### src/rtl/div_unit.sv
// Iterative restoring divider for DIV/DIVU: one quotient bit per clock, {HI, LO} = {rem, quot}.
// Optional macro DIV_EARLY_OUT_EN: skip iteration when |dividend| < |divisor|.
module div_unit #(
    parameter int DATA_W = 32,
    parameter int CNT_W  = 6
) (
    input  logic                  clk,
    input  logic                  rst,
    input  logic                  start,
    input  logic                  annul,
    input  logic                  signed_div,
    input  logic [DATA_W-1:0]     opdata1,
    input  logic [DATA_W-1:0]     opdata2,
    output logic [2*DATA_W-1:0]   result,
    output logic                  ready
);

    localparam logic [2:0] FREE    = 3'd0;
    localparam logic [2:0] BY_ZERO = 3'd1;
    localparam logic [2:0] ON      = 3'd2;
    localparam logic [2:0] END     = 3'd3;
`ifdef DIV_EARLY_OUT_EN
    localparam logic [2:0] EARLY   = 3'd4;
`endif

    logic [2:0]            state_q, state_d;
    logic [CNT_W-1:0]      cnt_q, cnt_d;
    logic [DATA_W-1:0]     dvd_q, dvd_d;
    logic [DATA_W-1:0]     dvs_q, dvs_d;
    logic [DATA_W-1:0]     rem_q, rem_d;
    logic                  sign1_q, sign1_d;
    logic                  sign2_q, sign2_d;
    logic [2*DATA_W-1:0]   result_q, result_d;

    logic [DATA_W-1:0]     abs1, abs2;
    logic [DATA_W:0]       shifted, diff;
    logic [DATA_W-1:0]     quot_fix, rem_fix;

    always_comb begin
        abs1 = (signed_div && opdata1[DATA_W-1]) ? -opdata1 : opdata1;
        abs2 = (signed_div && opdata2[DATA_W-1]) ? -opdata2 : opdata2;
        // Quotient bits shift into dvd_q as the dividend bits shift out.
        shifted  = {rem_q, dvd_q[DATA_W-1]};
        diff     = shifted - {1'b0, dvs_q};
        quot_fix = (sign1_q ^ sign2_q) ? -dvd_q : dvd_q;
        rem_fix  = sign1_q ? -rem_q : rem_q;
    end

    always_comb begin
        state_d  = state_q;
        cnt_d    = cnt_q;
        dvd_d    = dvd_q;
        dvs_d    = dvs_q;
        rem_d    = rem_q;
        sign1_d  = sign1_q;
        sign2_d  = sign2_q;
        result_d = result_q;
        case (state_q)
            FREE: begin
                if (start && !annul) begin
                    if (opdata2 == '0) begin
                        state_d = BY_ZERO;
`ifdef DIV_EARLY_OUT_EN
                    end else if (abs1 < abs2) begin
                        state_d = EARLY;
                        dvd_d   = opdata1;
`endif
                    end else begin
                        state_d = ON;
                        dvd_d   = abs1;
                        dvs_d   = abs2;
                        sign1_d = signed_div & opdata1[DATA_W-1];
                        sign2_d = signed_div & opdata2[DATA_W-1];
                        rem_d   = '0;
                        cnt_d   = '0;
                    end
                end
            end
            BY_ZERO: begin
                if (annul) begin
                    state_d = FREE;
                end else begin
                    state_d  = END;
                    result_d = '0;
                end
            end
`ifdef DIV_EARLY_OUT_EN
            EARLY: begin
                if (annul) begin
                    state_d = FREE;
                end else begin
                    state_d  = END;
                    result_d = {dvd_q, {DATA_W{1'b0}}};
                end
            end
`endif
            ON: begin
                if (annul) begin
                    state_d = FREE;
                end else if (cnt_q == CNT_W'(DATA_W)) begin
                    state_d  = END;
                    result_d = {rem_fix, quot_fix};
                end else begin
                    if (!diff[DATA_W]) begin
                        rem_d = diff[DATA_W-1:0];
                    end else begin
                        rem_d = shifted[DATA_W-1:0];
                    end
                    dvd_d = {dvd_q[DATA_W-2:0], ~diff[DATA_W]};
                    cnt_d = cnt_q + 1'b1;
                end
            end
            END: begin
                if (!start) begin
                    state_d = FREE;
                end
            end
            default: state_d = FREE;
        endcase
    end

    always_ff @(posedge clk) begin
        if (rst) begin
            state_q  <= FREE;
            cnt_q    <= '0;
            dvd_q    <= '0;
            dvs_q    <= '0;
            rem_q    <= '0;
            sign1_q  <= 1'b0;
            sign2_q  <= 1'b0;
            result_q <= '0;
        end else begin
            state_q  <= state_d;
            cnt_q    <= cnt_d;
            dvd_q    <= dvd_d;
            dvs_q    <= dvs_d;
            rem_q    <= rem_d;
            sign1_q  <= sign1_d;
            sign2_q  <= sign2_d;
            result_q <= result_d;
        end
    end

    assign result = result_q;
    assign ready  = (state_q == END);

endmodule

### config.mk
export PLATFORM = ihp-sg13g2
export DESIGN_NAME = div_unit
export DESIGN_NICKNAME = d
export VERILOG_FILES = /design/src/rtl/div_unit.sv
export SDC_FILE = /design/constraint.sdc
export NUM_CORES = 1
export LEC_CHECK = 0
export BUFFER_PORTS_ARGS = -buffer_cell sg13g2_buf_2
export CORE_MARGIN = 20
export CORE_UTILIZATION = 40
export DETAILED_ROUTE_END_ITERATION = 7
export PLACE_DENSITY_LB_ADDON = 0.25
export SLEW_MARGIN = 20
export SYNTH_ARGS = -nofsm -noshare
export SYNTH_HDL_FRONTEND = slang
export SYNTH_SLANG_ARGS = --single-unit
### constraint.sdc
create_clock -name clk -period 5.05 [get_ports clk]
set_clock_uncertainty 0.05 [all_clocks]
set_input_delay 1.01 -clock clk [delete_from_list [all_inputs] [get_ports clk]]
set_output_delay 1.01 -clock clk [all_outputs]
set_load 0.01 [all_outputs]
After elaboration in Yosys (flattened, before gate mapping)

Index checks and enable logic that the tools add are counted.

Word-level logic and storage cells: 74
Flip-flop bits (word level): 171
Output and inout bits: 65

Equality and inequality tests: 12
Bitwise gates (word level): 5
Mux-type cells: 31
Add/sub/neg operators: 6
Reduce and logical (&&, ||, !) cells: 12

Operator list:

| operator                                                               | count |
|---|---|
| 32-bit two-way mux                                                     | 13 |
| 64-bit two-way mux                                                     | 3 |
| 32-bit negator                                                         | 4 |
| 32-bit case mux with 2 select lines                                    | 2 |
| 64-bit case mux with 2 select lines                                    | 1 |
| 33-bit by 32-bit subtractor with 33-bit output                         | 1 |
| 32-bit zero test                                                       | 1 |
| 6-bit two-way mux                                                      | 4 |
| 2-bit inequality test (second input constant)                          | 7 |
| 3-bit two-way mux                                                      | 4 |
| 3-bit case mux with 4 select lines                                     | 1 |
| 6-bit case mux with 2 select lines                                     | 1 |
| 6-bit by 1-bit adder with 6-bit output (second input constant)         | 1 |
| 3-bit by 2-bit equality test with 1-bit output (second input constant) | 2 |
| 6-bit equality test (second input constant)                            | 1 |
| 3-bit AND reduction                                                    | 2 |
| 5-bit AND reduction                                                    | 1 |
| 2-bit two-way mux                                                      | 2 |
| 4-bit AND reduction                                                    | 1 |
| 2-bit nonzero test                                                     | 2 |
| 3-bit by 1-bit equality test with 1-bit output (second input constant) | 1 |
| 1-bit logical AND                                                      | 3 |
| 3-bit zero test                                                        | 1 |
| 3-bit inequality test (second input constant)                          | 1 |
| 4 further kinds                                                        | 6 |

Longest topological paths before layout

Gate-level depths: netlist of run 1.

Depth in word-level cells: 5
Gate-level depth with buffers: 17

Least setup slack after synthesis of run 1

OpenSTA, ideal clock, no wires.

Path type: input to register
From: input port opdata1[1]
To: register dvd_q[30]
Cell stages on the path: 14
Buffers on the path: 2
Path slack: 2.127 ns
Setup time: 0.126 ns
Data arrival time: 2.747 ns
Cell sequence: nor4_1 > and4_1 > and4_1 > and4_1 > buf_1 > nand4_1 > buf_1 > nor4_1 > nand3_1 > nand2_1 > xor2_1 > o21ai_1 > nand2_1 > a21oi_1

Word-level cells in the longest chain between the ends: 5

Ends and longest elaborated chain:

| element                             | RTL line | source |
|---|---|---|
| start, declared                     | 12       | `input logic [DATA_W-1:0] opdata1,` |
| 32-bit negator                      | 40       | `abs1 = (signed_div && opdata1[DATA_W-1]) ? -opdata1 : opdata1;` |
| 32-bit two-way mux                  | 40       |  |
| 32-bit two-way mux                  | 61       | `if (opdata2 == '0) begin` |
| 32-bit two-way mux                  | 60       | `if (start && !annul) begin` |
| 32-bit case mux with 2 select lines | 58       | `case (state_q)` |
| end signal, assigned                | 135      | `dvd_q <= dvd_d;` |
| end, declared                       | 28       | `logic [DATA_W-1:0] dvd_q, dvd_d;` |

Every way passes these cells. The select of a mux whose other input is x is not followed.
A chain may end at the register's enable or synchronous reset.

Worst setup path in the final report of run 1

From: input port opdata2[0]
To: register dvd_q[29]

Word-level cells in the longest chain between the ends: 3

Ends and longest elaborated chain:

| element                         | RTL line | source |
|---|---|---|
| start, declared                 | 13       | `input logic [DATA_W-1:0] opdata2,` |
| 32-bit zero test                | 61       |  |
| 2-bit inequality test (no line) | n/a      |  |
| 5-bit AND reduction (no line)   | n/a      |  |

Every way passes these cells.

==> impl_metrics.tcl, run 1 <==
set metrics [dict create \
    worst-r2r-cell-count 14 \
    grt_max_degree 17 \
    cts.repair.resized 0 \
    h-tree-depth 5 \
    worstMarginPinSlew_ps 590.2 \
    power.density_nw_per_um2 145.8 \
    antenna_found_initial 0 \
    setup_tns_ps 0 \
    postSynthCellCount 1554 \
    core_area_um2 54230 \
    vias_per_cell 5.834 \
    crit_required_ps 5230 \
    violations "max-fanout violations" \
    syn2layout_area_growth_pct 13.83 \
    cts_made_buffers 49 \
    clock.fmax_ghz 0.2764 \
    cp-start-kind "primary input" \
    period_minus_slack_ps 3617 \
    grt_overflow_total 0 \
    die_w_um 275.4 \
    finalNonFillerCells 1880 \
    clock-sinks 170 \
    dp_cells 1821 \
    reg2reg_slack_ps 1980 \
    ios 134 \
    wl_per_cell_um 25.85 \
    drv_cap 0 \
    clk_pin_slew_ps 30 \
    start_util 0.4089 \
    grt_pass1_wl_mm 75.23 \
    hold_buffers 0 \
    synth.avg_cell_area_um2 14.27 \
    post-cts-setup-buffers 0 \
    slew_viol_final 0 \
    nets 1941 \
    hp-class "flip-flop to flip-flop" \
    cp_max_fo 8 \
    ant_nets 0 \
    seq_power_share 0.517 \
    preCtsSetupSlack_ps 1032 \
    clk_latency_ps 380 \
    cts_root_buffer "buf_8" \
    worstSetupPathType "primary input to flip-flop" \
    rsz0062_at_grt "false" \
    final_cell_mix "201 x nor2_1, 170 x dfrbpq_1, 170 x tiehi" \
    dr.pass1.iters 5 \
    globalplace.congestion 0.5423 \
    drcViolationCount 0 \
    period_share 0.7163 \
    critical_path.startpoint "opdata2[0]" \
    seq_area_frac_synth 0.3756 \
    worstSetupEndpoint "dvd_q[29]" \
    hold_viol 0 \
    power.leakage_nw 1918 \
    n_tap_cell 0 \
    via_count 10970 \
    outcome "finished with violations" \
    clk_path_buf_depth 3 \
    ys_warn_count 1 \
    endpoint_kind "flip-flop" \
    timing.final.ws_setup_ps 1433 \
    synth.top_cell.area_share 0.3756 \
    setup-violations-final 0 \
    hold_path_depth 2 \
    power_frac_comb 0.097 \
    portBuffers 133 \
    r2r-start "rem_q[10]" \
    place_hpwl_mm 38.64 \
    relSlewSlack 0.7646 \
    crit-reg2reg-capture "rem_q[1]" \
    cts_tree "built" \
    synthTopCellsByArea "dfrbpq_1 38%, xnor2_1 9.0%, nor2_1 6.6%, o21ai_1 5.7%, nand2_1 5.2%" \
    die_y_um 275.4 \
    ys_types 40 \
    drive_above_1_share 0.1176 \
    worstPathArrival_ps 3790 \
    swShare 0.1973 \
    layout_commonest_cell "nor2_1" \
    pwr-share-clk 0.386 \
    drv_fanout 1 \
    die-area_um2 75870 \
    p_sw_w 0.0007257 \
    first_global_vias 11160 \
    vdd_drop_max_mv 3.571 \
    n_antenna_cell 0 \
    drt_iter0_markers 510 \
    p_int_w 0.002951 \
    synth_area_um2 22170 \
    ys.flop_type "dfrbpq_1" \
    synth_top_area_cell "dfrbpq_1" \
    yosys_register_bits 170 \
    gr-usage-all-layers 0.08337 \
    routed_wirelength_mm 48.60 \
    fp-row-count 61 \
]
power by group through the flow:
stage                     Combinational [W]  Clock [W]  Sequential, W
after floorplan                    0.000277          0        0.00190
after global placement             0.000346          0        0.00192
after detailed placement           0.000350          0        0.00192
after CTS                          0.000353    0.00144        0.00190
after global routing               0.000399    0.00150        0.00191
final                              0.000356    0.00142        0.00190
flip-flops by register name (all words and copies together) (netlist names):
register,flops
dvs_q,32
sign1_q,1
rem_q,32
sign2_q,1
cnt_q,6
result,64
dvd_q,32
state_q,2
synthesized netlist by cell type, types with 8 or more instances:
| cell | count |
|---|---|
| a21oi_1 | 115 |
| inv_1 | 60 |
| xor2_1 | 44 |
| nand3_1 | 31 |
| or2_1 | 8 |
| nor2b_1 | 38 |
| xnor2_1 | 138 |
| nand2_1 | 160 |
| a221oi_1 | 34 |
| and2_1 | 18 |
| o21ai_1 | 140 |
| nor2_1 | 201 |
| nand4_1 | 11 |
| buf_8 | 31 |
| nor4_1 | 26 |
| buf_4 | 14 |
| or3_1 | 9 |
| a22oi_1 | 41 |
| buf_2 | 14 |
| nand2b_1 | 34 |
| a21oi_2 | 18 |
| dfrbpq_1 | 170 |
| nor3_1 | 51 |
| a21o_1 | 10 |
| nor4_2 | 9 |
| buf_1 | 90 |
critical path, stage by stage:
cell     delay, ps
buf_2           80
nor4_1         360
and4_1         270
nand4_1        210
nor4_2         220
nand4_1        160
buf_1          170
nor2_2         100
or4_1          180
buf_1          200
buf_1          210
buf_1          190
buf_1          200
nor2_1          80
nor4_1         150
metrics by stage:
stage          cell area, um^2    util  hold WS, ps  power, W
2_1_floorplan            23400       -        233.6  0.002174
3_3_place_gp             23680  0.4367        222.7  0.002264
3_5_place_dp             23680  0.4367        226.1  0.002270
4_1_cts                  25240  0.4654        234.3  0.003692
5_1_grt                  25240  0.4654        250.4  0.003801
6_report                 25240  0.4654        231.3  0.003679
cell type report:
| cell class | instances | area [um^2] |
|---|---|---|
| clock buffers | 49 | 1504 |
| flip-flops and latches | 170 | 8328 |
| tie cells | 170 | 1234 |
| inverters | 60 | 326.6 |
| clock inverters | 10 | 54.43 |
| multi-input cells | 1173 | 11750 |
| fillers | 3328 | 28990 |
| repair buffers | 248 | 2041 |
per-layer routing:
metal | GRT usage | wire length, um | vias up
Metal1 | - | - | 5833
Metal3 | 0.1354 | 21830 | 183
Metal5 | 0 | 28 | -
Metal2 | 0.2027 | 25440 | 4949
Metal4 | 0.002423 | 1297 | 2
how the worst min path moves through the flow:
| stage | from | to | slack [ps] |
|---|---|---|---|
| after floorplan | dvd_q[5] | dvd_q[5] | 230 |
| final | result[23] | result[23] | 230 |
| after CTS | result[53] | result[53] | 230 |
| after detailed placement | result[53] | result[53] | 230 |
| after global routing | result[58] | result[58] | 250 |
| after global placement | result[54] | result[54] | 220 |
kinds of logic (layout without fill, tap and decap cells):
group | count (synthesis) | in the layout | share of synthesized area
and+or+nand+nor | 630 | 630 | 0.2444
AOI/OAI and AO/OA | 359 | 359 | 0.1648
buffers and inverters | 210 | 367 | 0.09411
xor gates and xnor gates | 182 | 182 | 0.1191
DFF | 170 | 170 | 0.3756
muxes | 2 | 2 | 0.001637
other | 1 | 170 | 0.0003273
Power figures use the tool's default switching activity.
==> inputs of run 2 (changes only) <==
Clock period 5.05 ns to 3 ns, I/O delays scaled along.
==> run 2 against run 1 <==
Against the previous run:
- the run still ends with max-fanout violations unresolved
- combinational power grew 70%
- sequential share of layout area shrank 0.23 points
- critical path depth shrank 3
- first-iteration DRC count shrank 8.4%
- worst setup slack lost 1200 ps
- via count grew 0.66%
- critical endpoint is now result[62]
==> impl_metrics.tcl, run 2 (synthesis gave the netlist of run 1 again) <==
set metrics [dict create \
    cts_root_buffer "buf_8" \
    worst-r2r-cell-count 12 \
    via_count 11040 \
    worstMarginPinSlew_ps 473.8 \
    cp-start-kind "flip-flop" \
    dr.pass1.iters 4 \
    max_stage_delay_ps 290 \
    gr-usage-all-layers 0.08441 \
    period_minus_slack_ps 2720 \
    portBuffers 133 \
    cpMaxStageDelayCell "or4_2" \
    place_hpwl_mm 39.63 \
    nets 1962 \
    routed_wirelength_mm 49.46 \
    post-cts-setup-buffers 0 \
    h-tree-depth 5 \
    r2r-start "rem_q[2]" \
    rsz0062_at_grt "false" \
    layout_commonest_cell "nor2_1" \
    core_area_um2 54230 \
    cts.repair.resized 0 \
    worstPathArrival_ps 2900 \
    slew_viol_final 0 \
    fp-row-count 61 \
    drv_fanout 1 \
    preCtsSetupSlack_ps 12.49 \
    antenna_found_initial 0 \
    metal3_length_mm 21.68 \
    cts_tree "built" \
    setup-violations-final 0 \
    critical_path.startpoint "rem_q[2]" \
    wl_per_cell_um 26.02 \
    largest_register_ffs 64 \
    power.density_nw_per_um2 243.9 \
    grt_overflow_total 0 \
    grt_max_degree 17 \
    clock.fmax_ghz 0.3677 \
    wirelength_metal2_mm 26.37 \
    ios 134 \
    worstSetupPathType "flip-flop to flip-flop" \
    metal4_wirelength_mm 1.407 \
    vias_per_cell 5.807 \
    hold_start "result[54]" \
    drt_iter0_markers 467 \
    timing.final.ws_setup_ps 280.2 \
    hold_buffers 0 \
    drcViolationCount 0 \
    globalplace.congestion 0.5424 \
    start_util 0.4089 \
    period_share 0.9066 \
    violations "max-fanout violations" \
    n_antenna_cell 0 \
    first_global_vias 11120 \
    hold_path_depth 2 \
    power.leakage_nw 1901 \
    final_cell_mix "201 x nor2_1, 170 x dfrbpq_1, 170 x tiehi" \
    die-area_um2 75870 \
    cts_made_buffers 49 \
    hold_viol 0 \
    hp-class "flip-flop to flip-flop" \
    cp_max_fo 7 \
    path_cells "or4_2 > nor4_2 > nand4_1 > or4_1 > nor4_2 > nand3b_1 > or3_1 > or4_2 > or2_1 > o21ai_1 > xnor2_1 > o21ai_1" \
    drv_cap 0 \
    crit-reg2reg-capture "result[62]" \
    reg2reg_slack_ps 280 \
    die_w_um 275.4 \
    ant_nets 0 \
    clock-sinks 170 \
    die_y_um 275.4 \
    grt_pass1_wl_mm 76.06 \
    clk_latency_ps 370 \
    clk_path_buf_depth 3 \
    outcome "finished with violations" \
    drive_above_1_share 0.1210 \
    setup_tns_ps 0 \
    vdd_drop_max_mv 4.752 \
    n_tap_cell 0 \
    clk_pin_slew_ps 30 \
    crit_required_ps 3180 \
    endpoint_kind "flip-flop" \
    whs_endpoint "result[54]" \
    syn2layout_area_growth_pct 14.64 \
    relSlewSlack 0.8110 \
]
run 2: through the flow:
step           total power, W  hold WS (ps)  cells    util  instance area, um^2
2_1_floorplan        0.003660         233.6   1723       -                23400
3_3_place_gp         0.003818         224.4   1842  0.4400                23860
3_5_place_dp         0.003829         227.0   1842  0.4400                23860
4_1_cts              0.006222         234.0   1901  0.4687                25420
5_1_grt              0.006408         247.1   1901  0.4687                25420
6_report             0.006201         229.1   1901  0.4687                25420
run 2: area by class of cell:
type	count	area, um^2
tie cells	170	1234
clock buffers	49	1504
clock inverters	10	54.43
multi-input cells	1173	11750
flip-flops and latches	170	8328
fillers	3358	28810
repair buffers	269	2221
inverters	60	326.6
run 2: worst max-delay path: cells and delay by family, from the launching register on:
kind,cells,cell delay (ps)
simple gates,9,1980
flops,1,240
compound gates,2,190
xor+xnor,1,110
run 2: layer usage:
layer / vias to the layer above / part of all wire / GRT usage
Metal4: 2 / 0.028 / 0.001465
Metal5: - / 0 / 0
Metal2: 4919 / 0.53 / 0.2107
Metal3: 231 / 0.44 / 0.1336
Metal1: 5887 / - / -
run 2: worst max path at each step:
stage,end,slack (ps),cells past startpoint
3_5_place_dp,rem_q[20],10,15
5_1_grt,result[62],60,12
2_1_floorplan,dvd_q[30],490,14
3_3_place_gp,rem_q[11],110,15
4_1_cts,result[62],270,12
6_report,result[62],280,12
run 2: power breakdown:
part	internal [W]	switching (W)	total, W
Clock	0.00159	0.000796	0.00239
Combinational	0.000235	0.000371	0.000606
Sequential	0.00315	0.0000582	0.00320
Total	0.00497	0.00123	0.00620
